[src/rtl/ocp_slave_fsm.sv]
// OCP basic-group slave that maps a window of OCP addresses onto a single-beat local memory port.
// Latency: accept/response one cycle after decode (errors) or one cycle after mem_ready/timeout (accesses).
// Backpressure: mem_ready stalls the access up to TIMEOUT cycles; MRespAccept holds read responses; EnableClk freezes everything.
//
// Ports:
//   Clk, reset (sync active-high), EnableClk (global clock enable)
//   MCmd/MAddr/MData/MRespAccept        : OCP request side from the master
//   SCmdAccept/SResp/SData              : OCP accept and response, all registered
//   mem_req/mem_we/mem_addr/mem_wdata   : local memory request, held stable until mem_ready
//   mem_ready/mem_rdata/mem_err         : local memory completion
//   err_cnt                             : saturating count of errored or dropped transactions
module ocp_slave_fsm #(
    parameter int                   ADDR_WDTH      = 64,
    parameter int                   DATA_WDTH      = 8,
    parameter int                   MEM_AW         = 16,
    parameter logic [ADDR_WDTH-1:0] ADDR_BASE      = '0,
    parameter int                   TIMEOUT        = 15,
    parameter bit                   RESP_ACCEPT_EN = 1'b1
) (
    input  logic                 Clk,
    input  logic                 reset,
    input  logic                 EnableClk,
    input  logic [2:0]           MCmd,
    input  logic [ADDR_WDTH-1:0] MAddr,
    input  logic [DATA_WDTH-1:0] MData,
    input  logic                 MRespAccept,
    output logic                 SCmdAccept,
    output logic [1:0]           SResp,
    output logic [DATA_WDTH-1:0] SData,
    output logic                 mem_req,
    output logic                 mem_we,
    output logic [MEM_AW-1:0]    mem_addr,
    output logic [DATA_WDTH-1:0] mem_wdata,
    input  logic                 mem_ready,
    input  logic [DATA_WDTH-1:0] mem_rdata,
    input  logic                 mem_err,
    output logic [7:0]           err_cnt
);

    localparam logic [2:0] CMD_IDLE = 3'd0;
    localparam logic [2:0] CMD_WR   = 3'd1;
    localparam logic [2:0] CMD_RD   = 3'd2;
    localparam logic [2:0] CMD_RDEX = 3'd3;
    localparam logic [2:0] CMD_RDL  = 3'd4;
    localparam logic [2:0] CMD_WRNP = 3'd5;
    localparam logic [2:0] CMD_WRC  = 3'd6;
    localparam logic [2:0] CMD_BCST = 3'd7;

    localparam logic [1:0] RESP_NULL = 2'd0;
    localparam logic [1:0] RESP_DVA  = 2'd1;
    localparam logic [1:0] RESP_ERR  = 2'd3;

    // Abort fires on the cycle the wait counter would reach TIMEOUT,
    // so mem_req is high for exactly TIMEOUT cycles.
    localparam logic [7:0] TO_LAST = 8'(TIMEOUT - 1);

    // Window end computed one bit wider so a window touching the top of
    // the address space does not wrap.
    localparam logic [ADDR_WDTH:0] WIN_END =
        {1'b0, ADDR_BASE} + ((ADDR_WDTH+1)'(1) << MEM_AW);

    typedef enum logic [1:0] {
        ST_IDLE   = 2'd0,
        ST_WR_MEM = 2'd1,
        ST_RD_MEM = 2'd2,
        ST_RESP   = 2'd3
    } state_t;

    state_t                 state, state_nxt;
    logic [7:0]             tcnt, tcnt_nxt;
    logic                   acc_nxt;
    logic [1:0]             resp_nxt;
    logic [DATA_WDTH-1:0]   sdata_nxt;
    logic                   req_nxt;
    logic                   we_nxt;
    logic [MEM_AW-1:0]      addr_nxt;
    logic [DATA_WDTH-1:0]   wdata_nxt;
    logic                   err_inc;
    logic [7:0]             err_cnt_nxt;

    logic                   in_win;
    logic [MEM_AW-1:0]      offset;

    assign in_win = (MAddr >= ADDR_BASE) && ({1'b0, MAddr} < WIN_END);
    assign offset = MEM_AW'(MAddr - ADDR_BASE);

    always_comb begin
        state_nxt = state;
        tcnt_nxt  = tcnt;
        acc_nxt   = 1'b0;
        resp_nxt  = SResp;
        sdata_nxt = SData;
        req_nxt   = mem_req;
        we_nxt    = mem_we;
        addr_nxt  = mem_addr;
        wdata_nxt = mem_wdata;
        err_inc   = 1'b0;

        case (state)
            ST_IDLE: begin
                // The master still presents the accepted command during
                // the accept cycle, so that cycle is never decoded.
                if (!SCmdAccept) begin
                    case (MCmd)
                        CMD_IDLE: ;
                        CMD_WR: begin
                            if (in_win) begin
                                addr_nxt  = offset;
                                wdata_nxt = MData;
                                req_nxt   = 1'b1;
                                we_nxt    = 1'b1;
                                tcnt_nxt  = '0;
                                state_nxt = ST_WR_MEM;
                            end else begin
                                acc_nxt = 1'b1;
                                err_inc = 1'b1;
                            end
                        end
                        CMD_RD: begin
                            if (in_win) begin
                                addr_nxt  = offset;
                                req_nxt   = 1'b1;
                                we_nxt    = 1'b0;
                                tcnt_nxt  = '0;
                                state_nxt = ST_RD_MEM;
                            end else begin
                                acc_nxt   = 1'b1;
                                resp_nxt  = RESP_ERR;
                                sdata_nxt = '0;
                                err_inc   = 1'b1;
                                state_nxt = ST_RESP;
                            end
                        end
                        CMD_RDEX, CMD_RDL: begin
                            acc_nxt   = 1'b1;
                            resp_nxt  = RESP_ERR;
                            sdata_nxt = '0;
                            err_inc   = 1'b1;
                            state_nxt = ST_RESP;
                        end
                        CMD_WRNP, CMD_WRC, CMD_BCST: begin
                            acc_nxt = 1'b1;
                            err_inc = 1'b1;
                        end
                        default: ;
                    endcase
                end
            end

            ST_WR_MEM: begin
                if (mem_ready || tcnt == TO_LAST) begin
                    req_nxt   = 1'b0;
                    we_nxt    = 1'b0;
                    acc_nxt   = 1'b1;
                    err_inc   = !mem_ready || mem_err;
                    state_nxt = ST_IDLE;
                end else begin
                    tcnt_nxt = tcnt + 8'd1;
                end
            end

            ST_RD_MEM: begin
                if (mem_ready || tcnt == TO_LAST) begin
                    req_nxt   = 1'b0;
                    acc_nxt   = 1'b1;
                    state_nxt = ST_RESP;
                    if (mem_ready && !mem_err) begin
                        resp_nxt  = RESP_DVA;
                        sdata_nxt = mem_rdata;
                    end else begin
                        resp_nxt  = RESP_ERR;
                        sdata_nxt = '0;
                        err_inc   = 1'b1;
                    end
                end else begin
                    tcnt_nxt = tcnt + 8'd1;
                end
            end

            ST_RESP: begin
                if (!RESP_ACCEPT_EN || MRespAccept) begin
                    resp_nxt  = RESP_NULL;
                    sdata_nxt = '0;
                    state_nxt = ST_IDLE;
                end
            end

            default: state_nxt = ST_IDLE;
        endcase

        err_cnt_nxt = (err_inc && err_cnt != 8'hFF) ? err_cnt + 8'd1 : err_cnt;
    end

    always_ff @(posedge Clk) begin
        if (reset) begin
            state      <= ST_IDLE;
            tcnt       <= '0;
            SCmdAccept <= 1'b0;
            SResp      <= RESP_NULL;
            SData      <= '0;
            mem_req    <= 1'b0;
            mem_we     <= 1'b0;
            mem_addr   <= '0;
            mem_wdata  <= '0;
            err_cnt    <= '0;
        end else if (EnableClk) begin
            state      <= state_nxt;
            tcnt       <= tcnt_nxt;
            SCmdAccept <= acc_nxt;
            SResp      <= resp_nxt;
            SData      <= sdata_nxt;
            mem_req    <= req_nxt;
            mem_we     <= we_nxt;
            mem_addr   <= addr_nxt;
            mem_wdata  <= wdata_nxt;
            err_cnt    <= err_cnt_nxt;
        end
    end

endmodule

[config.mk]
export PLATFORM = ihp-sg13g2
export DESIGN_NAME = ocp_slave_fsm
export DESIGN_NICKNAME = d
export VERILOG_FILES = /design/src/rtl/ocp_slave_fsm.sv
export SDC_FILE = /design/constraint.sdc
export NUM_CORES = 1
export LEC_CHECK = 0
export BUFFER_PORTS_ARGS = -buffer_cell sg13g2_buf_2
export CAP_MARGIN = 20
export CORE_MARGIN = 35
export CORE_UTILIZATION = 40
export DETAILED_ROUTE_END_ITERATION = 10
export PLACE_DENSITY_LB_ADDON = 0.3
export SETUP_SLACK_MARGIN = 0.1
export SYNTH_ARGS = -nofsm -noshare
export SYNTH_HDL_FRONTEND = slang
export SYNTH_SLANG_ARGS = --single-unit
[constraint.sdc]
create_clock -name Clk -period 1.3 [get_ports Clk]
set_input_delay 0.13 -clock Clk [delete_from_list [all_inputs] [get_ports Clk]]
set_output_delay 0.13 -clock Clk [all_outputs]
set_load 0.02 [all_outputs]
**Yosys cells after proc, flatten, opt, wreduce, memory -nomap -nowiden**

Index checks and enable logic that the tools add are counted.

- Register bits after elaboration: 55
- Bits of input ports: 89
- Output and inout bits: 45

- Reduce and logical (&&, ||, !) cells: 22
- $lt $le $gt $ge: 1
- Multiplexer cells: 44
- Add/sub/neg operators: 2
- Bitwise logic cells: 1
- Eq/ne operators: 26

Operator list:

| operator | count |
|---|---|
| $mux W8 | 9 |
| $lt A64 B17 Y1 const B | 1 |
| $pmux W8 S2 | 2 |
| $pmux W8 S3 | 1 |
| $reduce_and A7 Y1 | 3 |
| $mux W2 | 9 |
| $add A8 B1 Y8 const B | 2 |
| $ne A2 B2 Y1 const B | 7 |
| $mux W1 | 13 |
| $eq A3 B3 Y1 const B | 4 |
| $pmux W2 S3 | 2 |
| $reduce_and A6 Y1 | 2 |
| $pmux W1 S2 | 5 |
| $reduce_and A5 Y1 | 2 |
| $ne A3 B3 Y1 const B | 3 |
| $eq A8 B4 Y1 const B | 1 |
| $ne A8 B8 Y1 const B | 1 |
| $pmux W2 S4 | 1 |
| $eq A3 B2 Y1 const B | 2 |
| $reduce_or A2 Y1 | 3 |
| $reduce_or A5 Y1 | 1 |
| $eq A2 B2 Y1 const B | 2 |
| $ne A4 B2 Y1 const B | 1 |
| $pmux W2 S2 | 1 |
| other kinds (14) | 18 |

**Logic depth before layout (Yosys ltp)**

Gate-level depths: netlist (run 1).

- Word-level depth: 7
- Mapped depth: 9

**Least setup slack after synthesis (run 1)**

No wires, ideal clock.

- Path type: input-to-reg
- From: input MAddr[27]
- To: register mem_req
- Setup time: 0.138 ns
- Stages on the path: 8
- Slack: -0.006 ns
- Buffers on the path: 3
- Data arrival time: 1.168 ns
- Cells stage by stage: nor4_2 nand4_1 nand3b_1 buf_4 or3_1 buf_4 buf_8 a221oi_1

- Longest elaborated chain between the ends: 3

RTL lines:

| item | line | text |
|---|---|---|
| start: declaration | 24 | `input logic [ADDR_WDTH-1:0] MAddr,` |
| $lt A64 B17 Y1 | 84 | `assign in_win = (MAddr >= ADDR_BASE) && ({1'b0, MAddr} < WIN_END);` |
| $ne A2 B2 Y1 (no source line) | n/a |  |
| $reduce_and A6 Y1 (no source line) | n/a |  |
| end signal: assignment | 212 | `mem_req <= req_nxt;` |
| end: declaration | 30 | `output logic mem_req,` |

No other way between the ends.
A chain may end at the register's enable or synchronous reset.

**Worst setup path after layout (run 1)**

- From: register tcnt[1]
- To: register state[1]

- Longest elaborated chain between the ends: 4
- Elaborated cells on any way between the ends: 5

RTL lines:

| item | line | text |
|---|---|---|
| start: declaration | 70 | `logic [7:0] tcnt, tcnt_nxt;` |
| start signal: assignment | 208 | `tcnt <= tcnt_nxt;` |
| $eq A8 B4 Y1 * | 151, 163 |  |
| $logic_or A1 B1 Y1 * | 151, 163 |  |
| $ne A2 B2 Y1 (no source line) | n/a |  |
| $reduce_and A7 Y1 (no source line) * | n/a |  |
| end signal: assignment | 207 | `state <= state_nxt;` |
| end: declaration | 69 | `state_t state, state_nxt;` |

Every way passes the cells marked *; elsewhere a longest branch is shown, timed or not.

==> flow_summary.json, run 1 <==
{
  "insertedDiodeCount": 0,
  "initial_core_util_pct": 41.6,
  "critPathKind": "reg -> reg",
  "clkLatencyLatePin_ns": 0.23,
  "yosysWarningCount": 1,
  "via_per_inst": 5.22,
  "finalWeightedCongestion": 0.547,
  "port_buffers": 133,
  "ctsHtreeMaxLevel": 3,
  "cts_tree": "built",
  "top_usage_layer": "Metal2",
  "hp-class": "in -> reg",
  "fp.dieW_microns": 187,
  "power.net_switching_mw": 0.596,
  "slew_violations": 0,
  "startpoint_type": "flop",
  "dr.pass1.iters": 4,
  "synth_area_sq_mm": 0.00552,
  "core.rowCount": 30,
  "multiInputGateArea_sq_mm": 0.00288,
  "core_area_sq_mm": 0.0133,
  "seq_area_sq_mm": 0.00270,
  "routed_wl_microns": 15900,
  "clk_path_buf_depth": 2,
  "ys_ff_latch": 55,
  "fin_crit_ns": 1.27,
  "synth_top_flop_cell": "dfrbpq_1",
  "io-pin-count": 134,
  "synth.avg_cell_area_sq_um": 16.6,
  "grt_use_metal3_pct": 8.34,
  "cp-startpoint": "tcnt[1]",
  "rsz0062_at_grt": "true",
  "total_power_mw": 3.38,
  "clk_pin_slew_ns": 0.06,
  "power_density_mw_per_mm2": 411,
  "cpMostUsedCell": "a221oi_1",
  "endpoint": "state[1]",
  "crit_arrival_ns": 1.36,
  "tightest_slew_ns": 0.241,
  "r2r-start": "tcnt[1]",
  "fmax_mhz": 790,
  "cts_root_buf": "buf_4",
  "p_sw_share_pct": 17.7,
  "crit_fanout": 3,
  "fin_tns_setup_ns": 0,
  "timing.hold.ws_ns": 0.0736,
  "slowest_stage": "a221oi_1",
  "crit_path_max_incr_delay_ns": 0.20,
  "peakVddDrop_v": 0.00772,
  "wl_per_cell_microns": 26.8,
  "area_growth_pct": 49.0,
  "grt_pass1_vias": 3106,
  "end_kind": "flop",
  "reg2reg_to": "state[1]",
  "hpwl_microns": 13300,
  "grt_util_metal2_pct": 15.2,
  "grt_pass1_wl_microns": 22600,
  "use_metal4_pct": 0,
  "p_leak_nw": 361,
  "fin_crit_sh_pct": 97.4,
  "required_ns": 1.39,
  "ant_nets": 0,
  "drv_fanout": 0,
  "syn_inst": 332,
  "nWellTaps": 0,
  "drtIter0Drc": 151,
  "vias": 3103,
  "power_frac_clock_pct": 18.2,
  "drive_above_1_share_pct": 39.9,
  "fill_cells": 720,
  "cts.hold.buffers_added": 0,
  "numCtsBuffers": 9,
  "fp.dieH_microns": 187,
  "dieArea_sq_mm": 0.0352,
  "drc_errors": 0,
  "cap_violations": 0,
  "seqPwrFrac_pct": 69.0,
  "nets": 684,
  "rrSetupSlack_ns": 0.03,
  "synth_cell_types": 32,
  "reg2reg_depth": 7,
  "yosysSeqAreaShare_pct": 48.8,
  "grt_max_degree": 9,
  "internal_power_mw": 2.78,
  "fin_worst_skew_ns": 0.0108,
  "antenna_found_initial": 0,
  "grt_overflow_total": 0,
  "max_slew_margin_pct": 90.4,
  "combPwrFrac_pct": 12.8,
  "hold_violations": 0,
  "run_status": "finished clean",
  "worstPathCellList": "and3_2 -> nand3_1 -> a21o_1 -> a221oi_1 -> buf_1 -> buf_2 -> a221oi_1",
  "grt_util_all_layers_pct": 5.70,
  "cts_sinks": 55,
  "finalSetupViolations": 0
}
## routing by layer
metal | routed length (microns) | up-vias
Metal4 | 300 | 0
Metal5 | 0 | -
Metal1 | - | 1693
Metal2 | 9460 | 1349
Metal3 | 6180 | 61
## Yosys cell counts, types with 2 or more instances
cell type	number	area [sq um]
dfrbpq_1	55	2690
nand4_1	13	142
xor2_1	2	29.0
inv_1	15	81.6
and3_1	2	25.4
xnor2_1	7	102
a221oi_1	14	203
o21ai_1	13	118
and4_1	3	43.5
buf_1	10	72.6
a22oi_1	2	21.7
nor4_2	5	109
or3_1	7	88.9
and2_1	11	99.8
mux2_1	18	327
nor2b_1	21	191
nand2_1	44	319
a21o_1	4	50.8
a21oi_1	27	245
nor3_1	3	27.2
nand3_1	8	72.6
nor2_1	19	138
nor4_1	10	109
buf_2	6	54.4
buf_4	2	29.0
nand2b_1	5	45.4
## how the worst min path moves through the flow
stage / start / depth (start not counted) / slack [ns] / endpoint
2_1_floorplan: MAddr[5] / 2 / 0.24 / mem_addr[5]
3_3_place_gp: mem_addr[7] / 2 / 0.28 / mem_addr[7]
3_5_place_dp: mem_addr[11] / 2 / 0.29 / mem_addr[11]
4_1_cts: MAddr[14] / 3 / 0.06 / mem_addr[14]
5_1_grt: MAddr[14] / 3 / 0.05 / mem_addr[14]
6_report: MAddr[8] / 3 / 0.07 / mem_addr[8]
## repair_timing
| item | in CTS | in global routing |
|---|---|---|
| endpoints found under the setup margin | 30 | 52 |
| pin swaps | 19 | 49 |
| setup buffers | 10 | 19 |
| endpoints found under the hold margin | 0 | 0 |
| gates cloned | 0 | 0 |
| resized for setup | 9 | 62 |
## logic make-up after synthesis
logic type | after synthesis | synth area share (%)
buf+inv | 34 | 4.73
xor+xnor | 9 | 2.37
mux | 18 | 5.92
other cells | 1 | 0.131
simple gates | 155 | 26.5
flops | 55 | 48.8
compound gates | 60 | 11.6
## critical path: cells and delay by family (launching register included)
family / cells / cell delay (ns)
AOI/OAI and AO/OA: 3 / 0.43
and+or+nand+nor: 2 / 0.29
buffers and inverters: 2 / 0.21
DFF: 1 / 0.19
## layout by cell type, fill, tap and decap left out, types with 6 or more instances in the layout
| master | synthesis | routed |
|---|---|---|
| xnor2_1 | 7 | 7 |
| nand2_1 | 44 | 28 |
| a21oi_1 | 27 | 7 |
| nand4_1 | 13 | 13 |
| inv_1 | 15 | 14 |
| buf_8 | 1 | 8 |
| buf_2 | 6 | 143 |
| nand2_2 | 0 | 16 |
| nor2_1 | 19 | 16 |
| mux2_1 | 18 | 18 |
| buf_1 | 10 | 62 |
| or3_1 | 7 | 6 |
| and2_1 | 11 | 9 |
| buf_4 | 2 | 12 |
| o21ai_1 | 13 | 13 |
| tiehi | 1 | 55 |
| dfrbpq_1 | 55 | 50 |
| a21oi_2 | 0 | 20 |
| nor2b_1 | 21 | 16 |
| nor4_2 | 5 | 14 |
| nand3_1 | 8 | 8 |
| a221oi_1 | 14 | 14 |
## metrics by stage
stage / cells / setup slack (ns) / utilization, % / cell area, sq um
after floorplan: 386 / 0.0213 / - / 6050
after detailed placement: 555 / -0.198 / 56.7 / 7530
after global placement: 555 / -0.163 / 56.7 / 7530
after CTS: 575 / 0.0786 / 58.7 / 7790
after global routing: 594 / -0.00579 / 62.0 / 8230
final: 594 / 0.0339 / 62.0 / 8230
## final cells by class
cell class / count / area share, %
Timing Repair Buffer: 217 / 24.6
Tie cell: 55 / 4.85
Clock buffer: 9 / 1.59
Multi-Input combinational cell: 242 / 35.0
Inverter: 15 / 1.04
Sequential cell: 55 / 32.9
Clock inverter: 1 / 0.0662
## power groups by stage
stage          registers [mW]  logic, mW  clock network [mW]
2_1_floorplan            2.37      0.190                   0
3_3_place_gp             2.36      0.368                   0
3_5_place_dp             2.36      0.379                   0
4_1_cts                  2.33      0.388               0.643
5_1_grt                  2.33      0.469               0.697
6_report                 2.33      0.431               0.614
## registers in the layout, summed over array words and instances, names as in the netlist
| signal | cells |
|---|---|
| mem_addr | 16 |
| SData | 8 |
| err_cnt | 8 |
| mem_wdata | 8 |
| tcnt | 8 |
| SResp | 2 |
| state | 2 |
| SCmdAccept | 1 |
| mem_req | 1 |
| mem_we | 1 |
(Power assumes the default switching activity.)
==> run 2: changes to the inputs <==
- MAX_ROUTING_LAYER: not set -> Metal4
- TNS_END_PERCENT: not set -> 1
==> run 2 against run 1 <==
- critical path depth increased by 2
- clock-buffer cell count unchanged
- sequential power about the same
- flip-flop and latch count unchanged
- combinational power decreased by 8.1%
- hold slack got worse by 0.0036 ns
==> flow_summary.json, run 2 (synthesized netlist as in run 1, its figures left out) <==
{
  "fin_crit_sh_pct": 99.5,
  "grt_max_degree": 9,
  "fin_crit_ns": 1.29,
  "rsz0062_at_grt": "true",
  "dpl_cell_area_sq_mm": 0.00743,
  "final_common_cell": "buf_2",
  "clkLatencyLatePin_ns": 0.23,
  "ant_nets": 0,
  "antenna_found_initial": 0,
  "power_density_mw_per_mm2": 428,
  "io-pin-count": 134,
  "rrSetupSlack_ns": 0.10,
  "dp_slack_ns": -0.224,
  "cts_tree": "built",
  "hp-class": "in -> reg",
  "reg2reg_to": "tcnt[6]",
  "clk_pin_slew_ns": 0.05,
  "ctsHtreeMaxLevel": 3,
  "crit_fanout": 8,
  "hpwl_microns": 13300,
  "cts_root_buf": "buf_4",
  "fill_cells": 749,
  "nets": 668,
  "grt_util_all_layers_pct": 7.86,
  "core.rowCount": 30,
  "dieArea_sq_mm": 0.0352,
  "fin_worst_skew_ns": 0.00701,
  "total_power_mw": 3.34,
  "peakVddDrop_v": 0.0204,
  "top_register": "mem_addr",
  "reg2reg_depth": 8,
  "startpoint_type": "input pin",
  "run_status": "finished clean",
  "fp.dieH_microns": 187,
  "p_leak_nw": 377,
  "finalWeightedCongestion": 0.673,
  "endpoint": "err_cnt[1]",
  "cts_sinks": 55,
  "end_kind": "flop",
  "numCtsBuffers": 9,
  "wl_per_cell_microns": 27.1,
  "area_growth_pct": 41.2,
  "dr.pass1.iters": 4,
  "final_cell_area_sq_mm": 0.00780,
  "required_ns": 1.42,
  "finalSetupViolations": 0,
  "initial_core_util_pct": 41.6,
  "fin_tns_setup_ns": 0,
  "grt_pass1_wl_microns": 22500,
  "hold_violations": 0,
  "slew_violations": 0,
  "core_area_sq_mm": 0.0133,
  "grt_pass1_vias": 3110,
  "drive_above_1_share_pct": 31.3,
  "cap_violations": 0,
  "seq_area_sq_mm": 0.00270,
  "clk_path_buf_depth": 2,
  "drtIter0Drc": 124,
  "final_cell_mix": "buf_2, tiehi, buf_1",
  "vias": 3053,
  "drv_fanout": 0,
  "r2r-start": "tcnt[2]",
  "cts.hold.buffers_added": 0,
  "fp.dieW_microns": 187,
  "routed_wl_microns": 15600,
  "fmax_mhz": 773,
  "via_per_inst": 5.28,
  "drc_errors": 0,
  "port_buffers": 133,
  "critPathKind": "in -> reg",
  "nWellTaps": 0,
  "grt_overflow_total": 0,
  "crit_arrival_ns": 1.41,
  "largest_reg_flops": 16,
  "insertedDiodeCount": 0,
  "worst_slack_ns": 0.00700,
  "timing.hold.ws_ns": 0.0701,
  "cp-startpoint": "MAddr[56]",
  "multiInputGateArea_sq_mm": 0.00268,
  "max_slew_margin_pct": 91.3,
  "tightest_slew_ns": 0.218
}
-- run 2: final cells by class --
| type | instances | share of cell area (%) |
|---|---|---|
| Tie cell | 55 | 5.12 |
| Clock buffer | 9 | 1.68 |
| Inverter | 15 | 1.05 |
| Clock inverter | 1 | 0.0698 |
| Timing Repair Buffer | 201 | 23.1 |
| Multi-Input combinational cell | 242 | 34.3 |
| Sequential cell | 55 | 34.7 |
-- run 2: worst min-delay path by stage --
stage                       startpoint      endpoint  slack, ns  cells past startpoint
after global routing          MAddr[1]   mem_addr[1]       0.04                      3
after global placement     mem_addr[7]   mem_addr[7]       0.28                      2
after CTS                     MAddr[7]   mem_addr[7]       0.06                      3
final                         MAddr[7]   mem_addr[7]       0.07                      3
after detailed placement  mem_addr[12]  mem_addr[12]       0.29                      2
after floorplan               MAddr[0]   mem_addr[0]       0.24                      2
-- run 2: metal layers --
metal / vias up / routed length (microns) / global-route usage, %
Metal4: 0 / 300 / 0
Metal5: - / 0 / -
Metal2: 1330 / 9380 / 15.3
Metal3: 61 / 5960 / 8.20
Metal1: 1662 / - / -
-- run 2: repair_timing --
action / CTS / global route
setup buffers: 1 / 12
gates cloned: 0 / 0
pin swaps: 2 / 16
gates resized for setup: 2 / 20
endpoints found under the setup margin: 53 / 54
-- run 2: per-stage QoR --
stage	std cells	util (%)
after global routing	578	58.7
final	578	58.7
after floorplan	386	-
after global placement	555	55.9
after CTS	566	57.1
after detailed placement	555	55.9
-- run 2: report_power, final --
part	switching, mW	internal [mW]	total, mW
registers	0.0155	2.32	2.33
clock network	0.352	0.258	0.611
logic	0.212	0.184	0.396
total	0.580	2.76	3.34
-- run 2: critical path, cell delays in order --
cell	delay, ns
buf_2	0.06
nor4_2	0.18
nand4_1	0.22
buf_1	0.12
or4_1	0.24
a22oi_1	0.13
buf_2	0.15
nor2b_2	0.05
mux2_1	0.12
==> run 3: changes to the inputs <==
- CORE_UTILIZATION: 40 -> 45
==> run 3 against run 2 <==
- the run now ends with negative setup slack unresolved
- cell area fell by 0.95%
- sequential share of layout area is 0.33 points higher
- critical endpoint is now SData[3]
- clock power is 1% higher
- via count up 0.66%
- sequential power is essentially flat
- critical path type is now reg -> reg
- highest routed layer unchanged
- combinational power is essentially flat
- wire length grew 0.28%
==> flow_summary.json, run 3 (synthesized netlist as in run 1, its figures left out) <==
{
  "wl_per_cell_microns": 27.3,
  "drive_above_1_share_pct": 31.0,
  "hp-class": "in -> reg",
  "run_status": "finished with violations",
  "wl_metal3_microns": 6320,
  "core_area_sq_mm": 0.0117,
  "crit_fanout": 8,
  "reg2reg_depth": 9,
  "dp_slack_ns": -0.205,
  "cts_sinks": 55,
  "fin_crit_sh_pct": 100,
  "routed-wl-metal4_microns": 580,
  "vias": 3073,
  "hpwl_microns": 13300,
  "r2r-start": "tcnt[7]",
  "slew_violations": 0,
  "dieArea_sq_mm": 0.0327,
  "drt-metal2-wl_microns": 8790,
  "final_common_cell": "buf_2",
  "via_per_inst": 5.34,
  "grt_util_all_layers_pct": 8.69,
  "drv_fanout": 0,
  "drtIter0Drc": 138,
  "fp.dieW_microns": 181,
  "grt_pass1_wl_microns": 23100,
  "crit_path_max_incr_delay_ns": 0.20,
  "antenna_found_initial": 0,
  "worst_slack_ns": -0.00357,
  "cpMostUsedCell": "buf_2",
  "end_kind": "flop",
  "grt_pass1_vias": 3141,
  "crit_arrival_ns": 1.42,
  "dpl_cell_area_sq_mm": 0.00745,
  "finalWeightedCongestion": 0.696,
  "cap_violations": 0,
  "drc_errors": 0,
  "nWellTaps": 0,
  "cts_root_buf": "buf_4",
  "fin_worst_skew_ns": 0.00735,
  "reg2reg_to": "SData[3]",
  "required_ns": 1.42,
  "routed_wl_microns": 15700,
  "ant_nets": 0,
  "port_buffers": 133,
  "numCtsBuffers": 9,
  "critPathKind": "reg -> reg",
  "startpoint_type": "flop",
  "largest_reg_flops": 16,
  "critPathBufInv": 3,
  "min_from": "MAddr[8]",
  "violations": "negative setup slack",
  "finalSetupViolations": 2,
  "max_slew_margin_pct": 90.5,
  "nets": 665,
  "slowest_stage": "dfrbpq_2",
  "hold_violations": 0,
  "grt_overflow_total": 0,
  "peakVddDrop_v": 0.00914,
  "worstPathCellList": "nor3_2 -> nand3_1 -> buf_2 -> and2_1 -> buf_2 -> a21oi_2 -> o21ai_1 -> buf_8 -> mux2_1",
  "area_growth_pct": 39.9,
  "hold-path-endpoint": "mem_addr[8]",
  "fin_util_pct": 66.1,
  "power_density_mw_per_mm2": 433,
  "ctsHtreeMaxLevel": 3,
  "clk_path_buf_depth": 2,
  "cts_tree": "built",
  "core.rowCount": 28,
  "clkLatencyLatePin_ns": 0.24,
  "rsz0062_at_grt": "true",
  "clk_pin_slew_ns": 0.05,
  "io-pin-count": 134,
  "rrSetupSlack_ns": -0.004,
  "fp.dieH_microns": 181,
  "initial_core_util_pct": 47.3,
  "p_leak_nw": 285,
  "tightest_slew_ns": 0.238,
  "final_cell_mix": "buf_2, tiehi, dfrbpq_1",
  "fmax_mhz": 767,
  "fin_crit_ns": 1.30,
  "final_cell_area_sq_mm": 0.00772,
  "crit_family": "simple AND/OR/NAND/NOR gates",
  "grt_max_degree": 9,
  "insertedDiodeCount": 0,
  "whs_path_depth": 3,
  "dr.pass1.iters": 4,
  "top_register": "mem_addr"
}
-- run 3: what timing repair did --
action	CTS	global route
setup endpoints to repair	51	54
hold buffers	0	0
setup buffers	3	5
pin swaps	5	21
gates resized for setup	7	11
-- run 3: worst max path at each step --
stage              start            to  depth (start not counted)
2_1_floorplan  MAddr[28]       mem_req                          8
4_1_cts          tcnt[7]      SData[3]                          9
3_5_place_dp   MAddr[39]  mem_wdata[6]                          8
3_3_place_gp   MAddr[35]  mem_wdata[6]                          8
5_1_grt          tcnt[7]      SResp[1]                          9
6_report         tcnt[7]      SData[3]                          9
-- run 3: power breakdown --
group	switching (mW)	internal [mW]	total, mW
clock network	0.361	0.258	0.620
logic	0.210	0.183	0.393
registers	0.0153	2.32	2.33
total	0.587	2.76	3.34
-- run 3: metrics by stage --
| step | hold slack (ns) | std cells | total power, mW | setup TNS [ns] |
|---|---|---|---|---|
| detailed placement | 0.285 | 557 | 2.74 | -7.97 |
| finish | 0.0634 | 575 | 3.34 | -0.00589 |
| global placement | 0.280 | 557 | 2.73 | -6.14 |
| CTS | 0.0505 | 570 | 3.36 | 0 |
| global route | 0.0432 | 575 | 3.46 | -1.63 |
| floorplan | 0.240 | 386 | 2.56 | 0 |
-- run 3: area by class of cell --
type | instances | area, sq um
tie | 55 | 399
clock buffer | 9 | 131
clock inverter | 1 | 5.44
timing repair buffer | 198 | 1790
multi-input combinational | 242 | 2610
fill | 612 | 3960
sequential | 55 | 2700
inverter | 15 | 81.6
-- run 3: worst min-delay path, cell delays in order --
cell	delay (ns)
buf_2	0.06
nand2_1	0.03
a21oi_1	0.05
-- run 3: per-layer routing --
metal / share of wire (%) / GRT usage, %
Metal4: 3.7 / 0.131
Metal3: 40 / 9.28
Metal2: 56 / 16.5
Metal5: 0 / -
